This design was run with a modified .lib file in place of the original IHP SG13G2 PDK's. Gate delays, capacitances and power were changed (see the excerpt below), so these are not the results of the original IHP SG13G2. The PDK's .lef, .gds and wire RC files are unchanged.

<file path="config.mk">
export PLATFORM = ihp-sg13g2
export DESIGN_NAME = kf_seq_flat
export DESIGN_NICKNAME = d
export VERILOG_FILES = /design/src/rtl/kf_seq_if.sv /design/src/rtl/kf_seq.sv /design/src/flat_wrapper.sv
export SDC_FILE = /design/constraint.sdc
export NUM_CORES = 2
export LEC_CHECK = 0
export ABC_AREA = 0
export BUFFER_PORTS_ARGS = -buffer_cell sg13g2_buf_2
export CAP_MARGIN = 10
export CORE_UTILIZATION = 31
export CTS_BUF_LIST = sg13g2_buf_16
export CTS_CLUSTER_SIZE = 8
export DETAILED_ROUTE_END_ITERATION = 10
export LIB_FILES = /design/modified/sg13g2_stdcell_typ_1p20V_25C.lib
export SYNTH_ARGS = -nofsm -noshare
export SYNTH_HDL_FRONTEND = slang
export SYNTH_SLANG_ARGS = --single-unit
</file>
<file path="constraint.sdc">
create_clock -name clk -period 4.43 [get_ports clk]
set_input_delay 0.2215 -clock clk [delete_from_list [all_inputs] [get_ports clk]]
set_output_delay 0.2215 -clock clk [all_outputs]
set_load 0.03 [all_outputs]
</file>
<file path="src/rtl/kf_seq_if.sv">
// kf_seq_if: sequencer <-> kf_core control bundle plus the measurement stream.
//   master : sequencer side. Drives the Router A/B and AU controls and ext_ready.
//            Receives ext_data/ext_valid, au_done and au_busy.
//   slave  : core/source side. The same signals with the directions reversed.
interface kf_seq_if #(
  parameter int W     = 24,
  parameter int ADDRW = 6
);
  // measurement stream
  logic [W-1:0]     ext_data;
  logic             ext_valid;
  logic             ext_ready;
  // Router A
  logic [W-1:0]     DATA_IN;
  logic [ADDRW-1:0] CTL_A, CTL_B, DB_WADDR;
  logic             DIR_EXT, WRITE_REQ, READY_G, sel_dira, sel_dirb;
  logic [1:0]       sel_data, sel_write;
  // Router B
  logic [1:0]       sel_R, sel_S, sel_I;
  logic             inv_R, inv_S;
  // AU
  logic             au_start, au_done, au_busy;
  logic [1:0]       op_sel, mul_y_sel;

  modport master (
    input  ext_data, ext_valid, au_done, au_busy,
    output ext_ready, DATA_IN, CTL_A, CTL_B, DB_WADDR, DIR_EXT, WRITE_REQ, READY_G,
           sel_dira, sel_dirb, sel_data, sel_write, sel_R, sel_S, sel_I, inv_R, inv_S,
           au_start, op_sel, mul_y_sel
  );
  modport slave (
    output ext_data, ext_valid, au_done, au_busy,
    input  ext_ready, DATA_IN, CTL_A, CTL_B, DB_WADDR, DIR_EXT, WRITE_REQ, READY_G,
           sel_dira, sel_dirb, sel_data, sel_write, sel_R, sel_S, sel_I, inv_R, inv_S,
           au_start, op_sel, mul_y_sel
  );
endinterface

</file>
<file path="src/rtl/kf_seq.sv">
// kf_seq: microcode sequencer for kf_core.
// Runs a program from an internal instruction RAM (word = {op, dst, srcA, srcB}),
// issues AU operations, waits for au_done, writes results back to the Data Bank
// and streams measurement words into the Data Bank via ext_valid/ext_ready.
// Ports:
//   clk, rst_n           clock, async active-low reset
//   start                run pulse (accepted in IDLE only), program starts at PC 0
//   busy / done / err    running / one-cycle end pulse / sticky error
//   pc                   current program counter
//   prog_we/addr/wdata   instruction RAM write port (ignored while running)
//   bus                  kf_seq_if.master: core controls, AU handshake, ext stream
// All control outputs are decoded from registered state, so reset forces them
// to 0 immediately.
module kf_seq #(
  parameter int W      = 24,
  parameter int ADDRW  = 6,
  parameter int PDEPTH = 64,
  parameter int PAW    = 6,
  parameter int TMO    = 255
) (
  input  logic           clk,
  input  logic           rst_n,
  input  logic           start,
  output logic           busy,
  output logic           done,
  output logic           err,
  output logic [PAW-1:0] pc,
  input  logic           prog_we,
  input  logic [PAW-1:0] prog_addr,
  input  logic [21:0]    prog_wdata,
  kf_seq_if.master       bus
);
  localparam int CW = $clog2(TMO + 1);
  localparam logic [3:0] OP_NOP = 4'd0, OP_SUB = 4'd2, OP_MUL = 4'd3, OP_DIV = 4'd4,
                         OP_MOV = 4'd5, OP_LOAD = 4'd6, OP_HALT = 4'd7;

  typedef enum logic [2:0] {S_IDLE, S_FETCH, S_ISSUE, S_WAIT, S_WB, S_LDW, S_FIN} state_t;

  state_t          state, state_n;
  logic [21:0]     ram [PDEPTH];
  logic [21:0]     ir, ir_n, fetch;
  logic [PAW-1:0]  pc_n;
  logic            err_n, go_next, last, hold;
  logic [CW-1:0]   cnt, cnt_n;
  logic [3:0]      op;

  assign fetch = ram[pc];
  assign op    = ir[21:18];
  assign last  = (pc == PAW'(PDEPTH - 1));
  // operand/op controls stay put from ISSUE until the write-back completes
  assign hold  = (state == S_ISSUE) || (state == S_WAIT) || (state == S_WB);

  // program RAM: no reset, writes only while idle
  always_ff @(posedge clk)
    if (prog_we && state == S_IDLE) ram[prog_addr] <= prog_wdata;

  // state register
  always_ff @(posedge clk or negedge rst_n) begin
    if (!rst_n) begin
      state <= S_IDLE;
      pc    <= '0;
      ir    <= '0;
      err   <= 1'b0;
      cnt   <= '0;
    end else begin
      state <= state_n;
      pc    <= pc_n;
      ir    <= ir_n;
      err   <= err_n;
      cnt   <= cnt_n;
    end
  end

  // next state
  always_comb begin
    state_n = state;
    pc_n    = pc;
    ir_n    = ir;
    err_n   = err;
    cnt_n   = cnt;
    go_next = 1'b0;
    unique case (state)
      S_IDLE:
        if (start) begin
          state_n = S_FETCH;
          pc_n    = '0;
          err_n   = 1'b0;
        end
      S_FETCH: begin
        ir_n = fetch;
        case (fetch[21:18])
          OP_NOP:  go_next = 1'b1;
          OP_HALT: state_n = S_FIN;
          OP_LOAD: state_n = S_LDW;
          default:
            if (fetch[21:18] > OP_HALT) begin
              err_n   = 1'b1;
              state_n = S_FIN;
            end else begin
              state_n = S_ISSUE;
            end
        endcase
      end
      S_ISSUE: begin
        cnt_n   = '0;
        state_n = S_WAIT;
      end
      S_WAIT:
        // au_done wins over a timeout landing on the same cycle
        if (bus.au_done) begin
          state_n = S_WB;
        end else if (cnt == CW'(TMO - 1)) begin
          err_n   = 1'b1;
          state_n = S_FIN;
        end else begin
          cnt_n = cnt + 1'b1;
        end
      S_WB:  go_next = 1'b1;
      S_LDW: go_next = bus.ext_valid;
      S_FIN: state_n = S_IDLE;
      default: state_n = S_IDLE;
    endcase
    // the last RAM slot has no successor: finish with error instead of wrapping
    if (go_next) begin
      if (last) begin
        err_n   = 1'b1;
        state_n = S_FIN;
      end else begin
        pc_n    = pc + 1'b1;
        state_n = S_FETCH;
      end
    end
  end

  // outputs
  always_comb begin
    busy          = (state != S_IDLE) && (state != S_FIN);
    done          = (state == S_FIN);
    bus.ext_ready = (state == S_LDW);
    bus.WRITE_REQ = (state == S_WB) || (state == S_LDW && bus.ext_valid);
    bus.sel_data  = (state == S_WB) ? 2'b01 : 2'b00;
    bus.DB_WADDR  = (state == S_WB || state == S_LDW) ? ADDRW'(ir[17:12]) : '0;
    bus.au_start  = (state == S_ISSUE);
    bus.CTL_A     = hold ? ADDRW'(ir[11:6]) : '0;
    bus.CTL_B     = hold ? ADDRW'(ir[5:0])  : '0;
    bus.op_sel    = 2'b00;
    bus.mul_y_sel = 2'b00;
    bus.sel_S     = 2'b00;
    if (hold) begin
      case (op)
        OP_SUB:  bus.op_sel = 2'b01;
        OP_MUL:  bus.op_sel = 2'b10;
        OP_DIV:  begin bus.op_sel = 2'b11; bus.mul_y_sel = 2'b10; end
        OP_MOV:  bus.sel_S = 2'b10;   // S operand zeroed: dst = srcA through the adder
        default: bus.op_sel = 2'b00;
      endcase
    end
  end

  assign bus.DATA_IN   = W'(bus.ext_data);
  assign bus.DIR_EXT   = 1'b0;
  assign bus.sel_dira  = 1'b0;
  assign bus.sel_dirb  = 1'b0;
  assign bus.sel_write = 2'b00;
  assign bus.READY_G   = 1'b0;
  assign bus.inv_R     = 1'b0;
  assign bus.inv_S     = 1'b0;
  assign bus.sel_I     = 2'b00;
  assign bus.sel_R     = 2'b00;

  // au_busy is informational only
  logic unused_au_busy;
  assign unused_au_busy = bus.au_busy;
endmodule

</file>
<file path="src/flat_wrapper.sv">
// flat-port wrapper written by rule: the top's interface ports become plain ports
module kf_seq_flat 
#(
  parameter int W      = 24,
  parameter int ADDRW  = 6,
  parameter int PDEPTH = 64,
  parameter int PAW    = 6,
  parameter int TMO    = 255
)
  (clk, rst_n, start, busy, done, err, pc, prog_we, prog_addr, prog_wdata, bus_ext_data, bus_ext_valid, bus_au_done, bus_au_busy, bus_ext_ready, bus_DATA_IN, bus_CTL_A, bus_CTL_B, bus_DB_WADDR, bus_DIR_EXT, bus_WRITE_REQ, bus_READY_G, bus_sel_dira, bus_sel_dirb, bus_sel_data, bus_sel_write, bus_sel_R, bus_sel_S, bus_sel_I, bus_inv_R, bus_inv_S, bus_au_start, bus_op_sel, bus_mul_y_sel);
  kf_seq_if #(.W(W), .ADDRW(ADDRW)) bus_i ();
  input  logic clk;
  input  logic rst_n;
  input  logic start;
  output logic busy;
  output logic done;
  output logic err;
  output logic [PAW-1:0] pc;
  input  logic prog_we;
  input  logic [PAW-1:0] prog_addr;
  input  logic [21:0] prog_wdata;
  input wire logic [$bits(bus_i.ext_data)-1:0] bus_ext_data;
  input wire logic [$bits(bus_i.ext_valid)-1:0] bus_ext_valid;
  input wire logic [$bits(bus_i.au_done)-1:0] bus_au_done;
  input wire logic [$bits(bus_i.au_busy)-1:0] bus_au_busy;
  output wire logic [$bits(bus_i.ext_ready)-1:0] bus_ext_ready;
  output wire logic [$bits(bus_i.DATA_IN)-1:0] bus_DATA_IN;
  output wire logic [$bits(bus_i.CTL_A)-1:0] bus_CTL_A;
  output wire logic [$bits(bus_i.CTL_B)-1:0] bus_CTL_B;
  output wire logic [$bits(bus_i.DB_WADDR)-1:0] bus_DB_WADDR;
  output wire logic [$bits(bus_i.DIR_EXT)-1:0] bus_DIR_EXT;
  output wire logic [$bits(bus_i.WRITE_REQ)-1:0] bus_WRITE_REQ;
  output wire logic [$bits(bus_i.READY_G)-1:0] bus_READY_G;
  output wire logic [$bits(bus_i.sel_dira)-1:0] bus_sel_dira;
  output wire logic [$bits(bus_i.sel_dirb)-1:0] bus_sel_dirb;
  output wire logic [$bits(bus_i.sel_data)-1:0] bus_sel_data;
  output wire logic [$bits(bus_i.sel_write)-1:0] bus_sel_write;
  output wire logic [$bits(bus_i.sel_R)-1:0] bus_sel_R;
  output wire logic [$bits(bus_i.sel_S)-1:0] bus_sel_S;
  output wire logic [$bits(bus_i.sel_I)-1:0] bus_sel_I;
  output wire logic [$bits(bus_i.inv_R)-1:0] bus_inv_R;
  output wire logic [$bits(bus_i.inv_S)-1:0] bus_inv_S;
  output wire logic [$bits(bus_i.au_start)-1:0] bus_au_start;
  output wire logic [$bits(bus_i.op_sel)-1:0] bus_op_sel;
  output wire logic [$bits(bus_i.mul_y_sel)-1:0] bus_mul_y_sel;
  assign bus_i.ext_data = bus_ext_data;
  assign bus_i.ext_valid = bus_ext_valid;
  assign bus_i.au_done = bus_au_done;
  assign bus_i.au_busy = bus_au_busy;
  assign bus_ext_ready = bus_i.ext_ready;
  assign bus_DATA_IN = bus_i.DATA_IN;
  assign bus_CTL_A = bus_i.CTL_A;
  assign bus_CTL_B = bus_i.CTL_B;
  assign bus_DB_WADDR = bus_i.DB_WADDR;
  assign bus_DIR_EXT = bus_i.DIR_EXT;
  assign bus_WRITE_REQ = bus_i.WRITE_REQ;
  assign bus_READY_G = bus_i.READY_G;
  assign bus_sel_dira = bus_i.sel_dira;
  assign bus_sel_dirb = bus_i.sel_dirb;
  assign bus_sel_data = bus_i.sel_data;
  assign bus_sel_write = bus_i.sel_write;
  assign bus_sel_R = bus_i.sel_R;
  assign bus_sel_S = bus_i.sel_S;
  assign bus_sel_I = bus_i.sel_I;
  assign bus_inv_R = bus_i.inv_R;
  assign bus_inv_S = bus_i.inv_S;
  assign bus_au_start = bus_i.au_start;
  assign bus_op_sel = bus_i.op_sel;
  assign bus_mul_y_sel = bus_i.mul_y_sel;
  kf_seq #(.W(W), .ADDRW(ADDRW), .PDEPTH(PDEPTH), .PAW(PAW), .TMO(TMO)) u_core (.clk(clk), .rst_n(rst_n), .start(start), .busy(busy), .done(done), .err(err), .pc(pc), .prog_we(prog_we), .prog_addr(prog_addr), .prog_wdata(prog_wdata), .bus(bus_i));
endmodule
</file>
<file path="ihp-sg13g2_excerpts/config.mk">
# Excerpt of ihp-sg13g2/config.mk
# The design's config.mk overrides what is set with ?=.
export DONT_USE_CELLS += \
sg13g2_lgcp_1 \
sg13g2_sighold \
sg13g2_slgcp_1 \
sg13g2_dfrbp_2
export IO_PLACER_V ?= Metal2
export IO_PLACER_H ?= Metal3
export MIN_ROUTING_LAYER    ?= Metal2
export MAX_ROUTING_LAYER    ?= Metal5
</file>
<file path="ihp-sg13g2_excerpts/tech.lef">
# Excerpt of ihp-sg13g2/lef/sg13g2_tech.lef
LAYER Metal2
  TYPE ROUTING ;
  DIRECTION VERTICAL ;
  PITCH 0.48 ;
  WIDTH 0.20 ;
END Metal2
LAYER Metal3
  TYPE ROUTING ;
  DIRECTION HORIZONTAL ;
  PITCH 0.42 ;
  WIDTH 0.20 ;
END Metal3
LAYER Metal4
  TYPE ROUTING ;
  DIRECTION VERTICAL ;
  PITCH 0.48 ;
  WIDTH 0.20 ;
END Metal4
LAYER Metal5
  TYPE ROUTING ;
  DIRECTION HORIZONTAL ;
  PITCH 0.42 ;
  WIDTH 0.20 ;
END Metal5
# Excerpt of ihp-sg13g2/lef/sg13g2_stdcell.lef
SITE CoreSite
  CLASS CORE ;
  SIZE 0.48 BY 3.78 ;
END CoreSite
</file>
<file path="ihp-sg13g2_excerpts/setRC.tcl">
# Excerpt of ihp-sg13g2/setRC.tcl
# Resistance in kohm and capacitance in pF, per um of wire. Final timing uses extracted values instead.
set_layer_rc -layer Metal2 -resistance 2.53519E-03 -capacitance 1.69121E-04
set_layer_rc -layer Metal3 -resistance 1.54329E-03 -capacitance 1.82832E-04
set_layer_rc -layer Metal4 -resistance 6.31424E-04 -capacitance 1.66454E-04
set_layer_rc -layer Metal5 -resistance 6.84051E-04 -capacitance 8.57431E-05
set_wire_rc -signal -resistance 2.07259E-03 -capacitance 1.73072E-04
set_wire_rc -clock -resistance 2.48603E-03 -capacitance 1.44812E-04
</file>
<file path="ihp-sg13g2_excerpts/modified/cells.lib">
/* Modified .lib (not the original IHP SG13G2 values) */
/* Excerpt of the modified library that the flow read. Cells: for some kinds of gate, the type with
   the most total area after synthesis. Some cells of the worst setup path after layout are
   included. Delay tables are given for some arcs of that path, cut to the rows and columns near its
   slews and loads. Of an arc's conditions, only those that set its delay on the path are kept. The
   other tables are samples, cut to their first index points. Everything else is left out. */
/* /design/modified/sg13g2_stdcell_typ_1p20V_25C.lib (modified) */
library (sg13g2_stdcell_typ_1p20V_25C) {
  delay_model : table_lookup;
  capacitive_load_unit (1,pf);
  leakage_power_unit : "1pW";
  time_unit : "1ns";
  voltage_unit : "1V";
  input_threshold_pct_fall : 50;
  input_threshold_pct_rise : 50;
  nom_voltage : 1.2;
  output_threshold_pct_fall : 50;
  output_threshold_pct_rise : 50;
  slew_lower_threshold_pct_fall : 20;
  slew_lower_threshold_pct_rise : 20;
  slew_upper_threshold_pct_fall : 80;
  slew_upper_threshold_pct_rise : 80;
  power_lut_template (POWER_7x7ds1) {
    variable_1 : input_transition_time;
    variable_2 : total_output_net_capacitance;
  }
  lu_table_template (TIMING_DELAY_7x7ds1) {
    variable_1 : input_net_transition;
    variable_2 : total_output_net_capacitance;
  }
  power_lut_template (passive_POWER_7x1ds1) {
    variable_1 : input_transition_time;
  }
  cell (sg13g2_a21oi_1) {
    area : 9.072;
    cell_leakage_power : 70.9757;
    pin (Y) {
      direction : "output";
      function : "!((A1*A2)+B1)";
      max_capacitance : 0.3;
    }
    pin (A1) {
      direction : "input";
      capacitance : 0.0022303;
    }
    pin (A2) {
      direction : "input";
      capacitance : 0.00225662;
    }
    pin (B1) {
      direction : "input";
      capacitance : 0.00212993;
    }
  }
  cell (sg13g2_a221oi_1) {
    area : 14.5152;
    pin (Y) {
      direction : "output";
      function : "!((A1*A2)+(B1*B2)+C1)";
      max_capacitance : 0.3;
      timing () {
        related_pin : "C1";
        timing_sense : negative_unate;
        timing_type : combinational;
        when : "(!A1 * !A2 * B1 * !B2)";
        cell_rise (TIMING_DELAY_7x7ds1) {
          index_1 ("0.0186, 0.0966");
          index_2 ("0.001, 0.0234");
          values ( \
            "0.0468433, 0.175471", \
            "0.0687097, 0.200339" \
          );
        }
      }
    }
    pin (A1) {
      direction : "input";
      capacitance : 0.00219525;
    }
    pin (A2) {
      direction : "input";
      capacitance : 0.00222183;
    }
    pin (B1) {
      direction : "input";
      capacitance : 0.00216415;
    }
    pin (B2) {
      direction : "input";
      capacitance : 0.00223524;
    }
    pin (C1) {
      direction : "input";
      capacitance : 0.00211337;
    }
  }
  cell (sg13g2_and2_1) {
    area : 9.072;
    cell_leakage_power : 97.7031;
    pin (X) {
      direction : "output";
      function : "(A*B)";
      max_capacitance : 0.3;
    }
    pin (A) {
      direction : "input";
      capacitance : 0.00236458;
    }
    pin (B) {
      direction : "input";
      capacitance : 0.00235859;
    }
  }
  cell (sg13g2_and3_1) {
    area : 12.7008;
    pin (X) {
      direction : "output";
      function : "(A*B*C)";
      max_capacitance : 0.3;
      timing () {
        related_pin : "A";
        timing_sense : positive_unate;
        timing_type : combinational;
        cell_fall (TIMING_DELAY_7x7ds1) {
          index_1 ("0.3294, 0.6408");
          index_2 ("0.001, 0.0234");
          values ( \
            "0.137717, 0.197787", \
            "0.175756, 0.243691" \
          );
        }
      }
    }
    pin (A) {
      direction : "input";
      capacitance : 0.00235822;
    }
    pin (B) {
      direction : "input";
      capacitance : 0.0023384;
    }
    pin (C) {
      direction : "input";
      capacitance : 0.00234591;
    }
  }
  cell (sg13g2_buf_1) {
    area : 7.2576;
    cell_leakage_power : 90.4599;
    pin (X) {
      direction : "output";
      function : "A";
      max_capacitance : 0.3;
      internal_power () {
        related_pin : "A";
        rise_power (POWER_7x7ds1) {
          index_1 ("0.0186, 0.0966");
          index_2 ("0.001, 0.0234, 0.039");
          values ( \
            "0.00434296, 0.00465456, 0.00464656", \
            "0.00413672, 0.00439212, 0.00445049" \
          );
        }
      }
    }
    pin (A) {
      direction : "input";
      capacitance : 0.00183335;
    }
  }
  cell (sg13g2_dfrbpq_1) {
    area : 48.9888;
    cell_leakage_power : 566.673;
    pin (Q) {
      direction : "output";
      function : "IQ";
      max_capacitance : 0.3;
      timing () {
        related_pin : "CLK";
        timing_sense : non_unate;
        timing_type : rising_edge;
        cell_rise (TIMING_DELAY_7x7ds1) {
          index_1 ("0.0186, 0.0966, 0.174");
          index_2 ("0.0234, 0.039");
          values ( \
            "0.268083, 0.320495", \
            "0.314239, 0.366792", \
            "0.345152, 0.397692" \
          );
        }
      }
    }
    pin (CLK) {
      direction : "input";
      capacitance : 0.00210496;
      internal_power () {
        rise_power (passive_POWER_7x1ds1) {
          index_1 ("0.0186, 0.0966");
          values ( \
            "0.0113782, 0.0109803" \
          );
        }
      }
    }
    pin (D) {
      direction : "input";
      capacitance : 0.00107891;
    }
    pin (RESET_B) {
      direction : "input";
      capacitance : 0.00386586;
    }
    ff (IQ,IQN) {
      clear : "RESET_B'";
      clocked_on : "CLK";
      next_state : "D";
    }
  }
  cell (sg13g2_dlygate4sd3_1) {
    area : 16.3296;
    pin (X) {
      direction : "output";
      function : "A";
      max_capacitance : 0.3;
      timing () {
        related_pin : "A";
        timing_sense : positive_unate;
        timing_type : combinational;
        cell_rise (TIMING_DELAY_7x7ds1) {
          index_1 ("0.0186, 0.0966");
          index_2 ("0.001, 0.0234");
          values ( \
            "0.331249, 0.406037", \
            "0.370242, 0.445067" \
          );
        }
      }
    }
    pin (A) {
      direction : "input";
      capacitance : 0.00121642;
    }
  }
  cell (sg13g2_inv_1) {
    area : 5.4432;
    cell_leakage_power : 66.1534;
    pin (Y) {
      direction : "output";
      function : "!(A)";
      max_capacitance : 0.3;
      timing () {
        related_pin : "A";
        timing_sense : negative_unate;
        timing_type : combinational;
        cell_rise (TIMING_DELAY_7x7ds1) {
          index_1 ("0.0186, 0.0966");
          index_2 ("0.001, 0.0234");
          values ( \
            "0.0131614, 0.054334", \
            "0.0254934, 0.0815226" \
          );
        }
      }
    }
    pin (A) {
      direction : "input";
      capacitance : 0.00309685;
    }
  }
  cell (sg13g2_mux2_1) {
    area : 18.144;
    cell_leakage_power : 263.583;
    pin (X) {
      direction : "output";
      function : "(!S*A0)+(S*A1)";
      max_capacitance : 0.3;
      timing () {
        related_pin : "S";
        timing_sense : negative_unate;
        timing_type : combinational;
        when : "(A0 * !A1)";
        cell_fall (TIMING_DELAY_7x7ds1) {
          index_1 ("0.3294, 0.6408");
          index_2 ("0.001, 0.0234, 0.039");
          values ( \
            "0.147696, 0.191244, 0.2152", \
            "0.177155, 0.220719, 0.244738" \
          );
        }
      }
      internal_power () {
        related_pin : "S";
        rise_power (POWER_7x7ds1) {
          index_1 ("0.0186, 0.0966");
          index_2 ("0.001, 0.0234, 0.039");
          values ( \
            "0.0106198, 0.0110651, 0.0110973", \
            "0.010513, 0.0109357, 0.011004" \
          );
        }
      }
    }
    pin (A0) {
      direction : "input";
      capacitance : 0.00250249;
    }
    pin (A1) {
      direction : "input";
      capacitance : 0.00259615;
    }
    pin (S) {
      direction : "input";
      capacitance : 0.00454528;
    }
  }
  cell (sg13g2_nand2_1) {
    area : 7.2576;
    cell_leakage_power : 84.4954;
    pin (Y) {
      direction : "output";
      function : "!(A*B)";
      max_capacitance : 0.3;
    }
    pin (A) {
      direction : "input";
      capacitance : 0.00305909;
    }
    pin (B) {
      direction : "input";
      capacitance : 0.00315681;
    }
  }
  cell (sg13g2_nand3_1) {
    area : 9.072;
    pin (Y) {
      direction : "output";
      function : "!(A*B*C)";
      max_capacitance : 0.3;
      timing () {
        related_pin : "C";
        timing_sense : negative_unate;
        timing_type : combinational;
        cell_rise (TIMING_DELAY_7x7ds1) {
          index_1 ("0.0186, 0.0966, 0.174");
          index_2 ("0.0234, 0.039, 0.0648");
          values ( \
            "0.0891815, 0.12968, 0.196821", \
            "0.129821, 0.171162, 0.237955", \
            "0.162934, 0.208326, 0.277179" \
          );
        }
      }
    }
    pin (A) {
      direction : "input";
      capacitance : 0.00305256;
    }
    pin (B) {
      direction : "input";
      capacitance : 0.00319006;
    }
    pin (C) {
      direction : "input";
      capacitance : 0.00315792;
    }
  }
  cell (sg13g2_nor2_1) {
    area : 7.2576;
    cell_leakage_power : 52.2418;
    pin (Y) {
      direction : "output";
      function : "!(A+B)";
      max_capacitance : 0.3;
    }
    pin (A) {
      direction : "input";
      capacitance : 0.00297987;
    }
    pin (B) {
      direction : "input";
      capacitance : 0.00286068;
    }
  }
  cell (sg13g2_nor4_2) {
    area : 21.7728;
    pin (Y) {
      direction : "output";
      function : "!(A+B+C+D)";
      max_capacitance : 0.6;
      timing () {
        related_pin : "D";
        timing_sense : negative_unate;
        timing_type : combinational;
        cell_rise (TIMING_DELAY_7x7ds1) {
          index_1 ("0.0966, 0.174");
          index_2 ("0.001, 0.0468, 0.078");
          values ( \
            "0.102979, 0.434982, 0.655638", \
            "0.124248, 0.467475, 0.687916" \
          );
        }
      }
    }
    pin (A) {
      direction : "input";
      capacitance : 0.0056437;
    }
    pin (B) {
      direction : "input";
      capacitance : 0.00560282;
    }
    pin (C) {
      direction : "input";
      capacitance : 0.00555862;
    }
    pin (D) {
      direction : "input";
      capacitance : 0.00542329;
    }
  }
  cell (sg13g2_o21ai_1) {
    area : 9.072;
    cell_leakage_power : 77.2504;
    pin (Y) {
      direction : "output";
      function : "!((A1+A2)*B1)";
      max_capacitance : 0.3;
      timing () {
        related_pin : "A1";
        timing_sense : negative_unate;
        timing_type : combinational;
        cell_rise (TIMING_DELAY_7x7ds1) {
          index_1 ("0.0186, 0.0966");
          index_2 ("0.001, 0.0234, 0.039");
          values ( \
            "0.0675099, 0.225863, 0.334294", \
            "0.0963018, 0.258592, 0.367309" \
          );
        }
      }
    }
    pin (A1) {
      direction : "input";
      capacitance : 0.00316926;
    }
    pin (A2) {
      direction : "input";
      capacitance : 0.00314016;
    }
    pin (B1) {
      direction : "input";
      capacitance : 0.00301705;
    }
  }
  cell (sg13g2_or2_1) {
    area : 9.072;
    cell_leakage_power : 112.597;
    pin (X) {
      direction : "output";
      function : "(A+B)";
      max_capacitance : 0.3;
      timing () {
        related_pin : "A";
        timing_sense : positive_unate;
        timing_type : combinational;
        cell_rise (TIMING_DELAY_7x7ds1) {
          index_1 ("0.0186, 0.0966, 0.174");
          index_2 ("0.001, 0.0234");
          values ( \
            "0.0479117, 0.10399", \
            "0.0795008, 0.136024", \
            "0.0998725, 0.157134" \
          );
        }
      }
    }
    pin (A) {
      direction : "input";
      capacitance : 0.00219719;
    }
    pin (B) {
      direction : "input";
      capacitance : 0.00204444;
    }
  }
  cell (sg13g2_tiehi) {
    area : 7.2576;
    cell_leakage_power : 33.6783;
    pin (L_HI) {
      direction : "output";
      function : "1";
    }
  }
  cell (sg13g2_xnor2_1) {
    area : 14.5152;
    cell_leakage_power : 192.819;
    pin (Y) {
      direction : "output";
      function : "!(A^B)";
      max_capacitance : 0.3;
      timing () {
        related_pin : "A";
        timing_sense : non_unate;
        timing_type : combinational;
        cell_rise (TIMING_DELAY_7x7ds1) {
          index_1 ("0.0186, 0.0966, 0.174");
          index_2 ("0.001, 0.0234");
          values ( \
            "0.041885, 0.14354", \
            "0.0630921, 0.168309", \
            "0.0762663, 0.189703" \
          );
        }
      }
    }
    pin (A) {
      direction : "input";
      capacitance : 0.00494718;
    }
    pin (B) {
      direction : "input";
      capacitance : 0.00447771;
    }
  }
}
</file>
The following results are with the modified .lib, not the original.
Use of the excerpt's cells after synthesis
Instances and area: dfrbpq_1 (number 1448, total area 70935.8 um2); mux2_1 (number 1465, total area 26581.0 um2); buf_1 (number 341, total area 2474.8 um2); nor2_1 (number 81, total area 587.9 um2); nand2_1 (number 58, total area 420.9 um2); o21ai_1 (number 38, total area 344.7 um2); and2_1 (number 30, total area 272.2 um2); nand3_1 (number 18, total area 163.3 um2); a21oi_1 (number 15, total area 136.1 um2); a221oi_1 (number 6, total area 87.1 um2); inv_1 (number 13, total area 70.8 um2); or2_1 (number 6, total area 54.4 um2); nor4_2 (number 2, total area 43.5 um2); xnor2_1 (number 3, total area 43.5 um2); and3_1 (number 3, total area 38.1 um2); tiehi (number 1, total area 7.3 um2); other types (22) (number 758, total area 20749.3 um2); total (number 4286, total area 123010.7 um2).

Slew, load and delay along the final worst setup path
Extracted parasitics: loads include the wires, and delays are computed at the effective capacitance, not at the whole load.

Path kind: reg2reg. Clock arrival at the launching flip-flop: 0.3880 ns.

Arc by arc: dfrbpq_1 (timing arc CLK to Q, transitions rise to rise, wire delay to the input 0.0000 ns, input slew 0.0208 ns, fanout 5, load 0.0284 pF, cell delay 0.2858 ns, arrival at the output 0.6738 ns); buf_1 (timing arc A to X, transitions rise to rise, wire delay to the input 0.0007 ns, input slew 0.1462 ns, fanout 7, load 0.0647 pF, cell delay 0.2655 ns, arrival at the output 0.9400 ns); buf_1 (timing arc A to X, transitions rise to rise, wire delay to the input 0.0035 ns, input slew 0.2568 ns, fanout 6, load 0.0362 pF, cell delay 0.2143 ns, arrival at the output 1.1577 ns); buf_1 (timing arc A to X, transitions rise to rise, wire delay to the input 0.0006 ns, input slew 0.1478 ns, fanout 8, load 0.0923 pF, cell delay 0.3376 ns, arrival at the output 1.4958 ns); mux2_1 (timing arc S to X, transitions rise to fall, wire delay to the input 0.0016 ns, input slew 0.3635 ns, fanout 1, load 0.0047 pF, cell delay 0.1581 ns, arrival at the output 1.6555 ns); mux4_1 (timing arc A1 to X, transitions fall to fall, wire delay to the input 0.0000 ns, input slew 0.0261 ns, fanout 1, load 0.0123 pF, cell delay 0.1352 ns, arrival at the output 1.7908 ns); nand3_1 (timing arc C to Y, transitions fall to rise, wire delay to the input 0.0002 ns, input slew 0.0470 ns, fanout 1, load 0.0272 pF, cell delay 0.1136 ns, arrival at the output 1.9046 ns); nand4_1 (timing arc A to Y, transitions rise to fall, wire delay to the input 0.0010 ns, input slew 0.1334 ns, fanout 1, load 0.0076 pF, cell delay 0.1387 ns, arrival at the output 2.0443 ns); nor4_2 (timing arc D to Y, transitions fall to rise, wire delay to the input 0.0001 ns, input slew 0.1201 ns, fanout 5, load 0.0363 pF, cell delay 0.3674 ns, arrival at the output 2.4117 ns); nand4_1 (timing arc D to Y, transitions rise to fall, wire delay to the input 0.0013 ns, input slew 0.4231 ns, fanout 7, load 0.0328 pF, cell delay 0.4200 ns, arrival at the output 2.8330 ns); and3_1 (timing arc A to X, transitions fall to fall, wire delay to the input 0.0006 ns, input slew 0.3695 ns, fanout 1, load 0.0026 pF, cell delay 0.1469 ns, arrival at the output 2.9806 ns); a221oi_1 (timing arc C1 to Y, transitions fall to rise, wire delay to the input 0.0000 ns, input slew 0.0301 ns, fanout 1, load 0.0016 pF, cell delay 0.0535 ns, arrival at the output 3.0342 ns); dlygate4sd3_1 (timing arc A to X, transitions rise to rise, wire delay to the input 0.0000 ns, input slew 0.0724 ns, fanout 1, load 0.0021 pF, cell delay 0.3619 ns, arrival at the output 3.3960 ns).

Arrival: 3.3961 ns. Required time: 4.6790 ns. Setup slack: 1.2829 ns.

The following results are with the modified .lib, not the original.
==> flow_metrics.env <==
export IMPL_core_area_mm2=0.395
export IMPL_cap_violations=0
export IMPL_slew_headroom_pct=59.3
export IMPL_io_buffers=68
export IMPL_pin_count=133
export IMPL_ys_flop_type="dfrbpq_1"
export IMPL_fp_dieH_um=665
export IMPL_grt_max_degree=17
export IMPL_period_minus_slack_ns=3.15
export IMPL_holdWs_ns=0.124
export IMPL_required_ns=4.68
export IMPL_via_per_inst=6.23
export IMPL_wire_per_inst_um=41.1
export IMPL_vias=37800
export IMPL_syn_mean_instance_area_um2=28.7
export IMPL_grt_pass1_wl_mm=357
export IMPL_failed_checks="max-fanout violations"
export IMPL_cts_sinks=1448
export IMPL_yosysSeqAreaShare_pct=57.7
export IMPL_muxShareOfSynthArea_pct=35.0
export IMPL_ir_worst_vdd_uv=4140
export IMPL_finalSetupViolations=0
export IMPL_nets=6104
export IMPL_final_fill_count=23300
export IMPL_dpl_hpwl_mm=185
export IMPL_rows=166
export IMPL_leakagePower_uw=10.4
export IMPL_synth_top_area_share_pct=57.7
export IMPL_yosys_warnings=1
export IMPL_fmax_mhz=318
export IMPL_cp_end_kind="register"
export IMPL_die_x_um=665
export IMPL_hold_path_class="primary input to register"
export IMPL_htreeDepth=5
export IMPL_layout_drive_gt1_share_pct=5.65
export IMPL_finalSetupTns_ns=0
export IMPL_synth_common_cells="mux2_1, dfrbpq_1, mux4_1"
export IMPL_cp_max_fo=8
export IMPL_grt_pass1_vias=41500
export IMPL_synth_most_common_cell="mux2_1"
export IMPL_min_period_over_period_pct=71.0
export IMPL_synthXorXnorAreaFrac_pct=0.0354
export IMPL_finalWirelength_mm=249
export IMPL_overflow=0
export IMPL_slowest_delay_ns=0.42
export IMPL_reg2reg_setup_slack_ns=1.28
export IMPL_outcome="finished with violations"
export IMPL_fanout_violations=3
export IMPL_start_util_pct=31.2
export IMPL_worstSetupStartpointType="register"
export IMPL_grt_setup_unrepaired="no"
export IMPL_synth_comb_area_leader="multiplexers"
export IMPL_clk_latency_ns=0.39
export IMPL_cts_buffers_inserted=231
export IMPL_cp_cell_sequence="buf_1 -> buf_1 -> buf_1 -> mux2_1 -> mux4_1 -> nand3_1 -> nand4_1 -> nor4_2 -> nand4_1 -> and3_1 -> a221oi_1 -> dlygate4sd3_1"
export IMPL_clk_pin_slew_ns=0.02
export IMPL_tap_cell_count=0
export IMPL_post_cts_resized=0
export IMPL_first_iter_violations=1635
export IMPL_fin_util_pct=36.4
export IMPL_synth_area_mm2=0.123
export IMPL_cp_top_family="simple AND/OR/NAND/NOR gates"
export IMPL_crit_buf_inv=4
export IMPL_worstMarginPinSlew_ns=1.02
export IMPL_final_hold_viol_count=0
export IMPL_yosys_top_cells_area="dfrbpq_1, mux2_1, mux4_1"
export IMPL_post_route_drc_count=0
export IMPL_first_pass_iters=5
export IMPL_clock_skew_ns=0.00661
export IMPL_cp_common_cell="buf_1"
export IMPL_place_congestion=0.454
export IMPL_grtUsageTotal_pct=7.10
export IMPL_synth_compound_area_share_pct=0.529
export IMPL_root_buffer="buf_16"
export IMPL_cts_tree="built"
export IMPL_areaGrowthSynthToFinish_pct=16.9
export IMPL_critical_path_slowest_cell="nand4_1"
export IMPL_antenna_found_initial=15
export IMPL_cellPowerDensity_mw_per_mm2=273
export IMPL_synthSimpleGateAreaFrac_pct=1.94
export IMPL_fp_dieArea_mm2=0.442
export IMPL_yosys_area_top_type="dfrbpq_1"
export IMPL_cts_path_max_buffers=4
export IMPL_synth_cells=4286
export IMPL_final_seq_area_mm2=0.0709
export IMPL_worstSetupPathType="register to register"
export IMPL_ys_ff_latch=1448
export IMPL_finalMaxSlewViolations=0
export IMPL_ant_nets=0
export IMPL_yosysUniqueCellTypes=38
export IMPL_multi_input_area_mm2=0.0461
export IMPL_arrival_ns=3.40
## metrics by stage
step	area, um2	power, uW	worst slack (ns)	cells
2_1_floorplan	133000	28300	2.66	5707
3_3_place_gp	132000	29800	1.57	5791
3_5_place_dp	132000	29800	1.55	5791
4_1_cts	144000	39300	1.35	6053
5_1_grt	144000	40300	1.10	6056
6_report	144000	39200	1.28	6061
## registers in the layout, summed over array words and instances, names as in the netlist
signal / flops
u_core.ir: 22
u_core.cnt: 8
u_core.pc: 6
u_core.state: 3
u_core.err: 1
u_core.ram: 1408
## layer usage
layer | vias to the layer above | share of wire, % | routed length (um) | GRT usage, %
Metal3 | 400 | 47 | 118000 | 12.4
Metal5 | - | 0.65 | 1610 | 0.151
Metal1 | 19400 | - | - | -
Metal2 | 17900 | 51 | 126000 | 16.0
Metal4 | 30 | 1.4 | 3460 | 0.113
## power by group
| part | total, uW | internal (uW) | switching, uW |
|---|---|---|---|
| clock network | 9500 | 6030 | 3460 |
| registers | 21500 | 20800 | 629 |
| logic | 8250 | 5540 | 2700 |
## what timing repair did
item	4_1_cts	5_1_grt
setup buffers	0	0
endpoints found under the hold margin	59	9
hold buffers	18	3
## area by class of cell
| type | instances | area share (%) |
|---|---|---|
| clock buffers | 242 | 7.63 |
| tie cells | 1423 | 7.18 |
| inverters | 16 | 0.0643 |
| diodes | 5 | 0.0189 |
| multi-input cells | 2241 | 32.1 |
| repair buffers | 684 | 3.69 |
| clock inverters | 2 | 0.00757 |
| flip-flops and latches | 1448 | 49.3 |
## cell usage in the layout (no fill, tap or decap), types with 3 or more instances in the layout
master / instances
mux2_1: 1465
tiehi: 1408
tielo: 15
inv_2: 3
nand2b_1: 16
mux4_1: 432
nor3_1: 11
xnor2_1: 3
nor3_2: 3
inv_1: 15
a221oi_1: 6
or2_1: 6
o21ai_1: 38
buf_16: 242
nor2b_1: 16
and2_1: 30
nand4_1: 14
nor2_1: 81
nand2_1: 58
or4_1: 3
a22oi_1: 5
dfrbpq_1: 1448
a21oi_1: 15
nand3_1: 18
dlygate4sd3_1: 21
buf_1: 576
buf_2: 87
and3_1: 3
antennanp: 5
nor4_1: 6
## worst reg2reg max path, delay by kind of cell, from the launching register on
family                 cells  stage delay [ns]
AO/OA/AOI/OAI              1             0.05
buffers and inverters      4             1.19
multiplexers               2             0.30
AND/OR/NAND/NOR            5             1.19
flip-flops                 1             0.29
## path summary, 6_finish.rpt
path / startpoint / endpoint / cells past startpoint
hold reg to reg: u_core.ram[26][4] / u_core.ram[26][4] / 1
min in group asynchronous: rst_n / u_core.state[2] / 2
max in group asynchronous: rst_n / u_core.ir[7] / 5
setup / recovery: u_core.pc[2] / u_core.state[0] / 12
setup reg to reg: u_core.pc[2] / u_core.state[0] / 12
hold / removal: prog_wdata[6] / u_core.ram[49][6] / 2
## kinds of logic after synthesis
group	Yosys count
multiplexers	1897
AND/OR/NAND/NOR	275
buffers and inverters	595
XOR/XNOR	3
other	2
flip-flops	1448
AO/OA/AOI/OAI	66
Power figures use the tool's default switching activity.
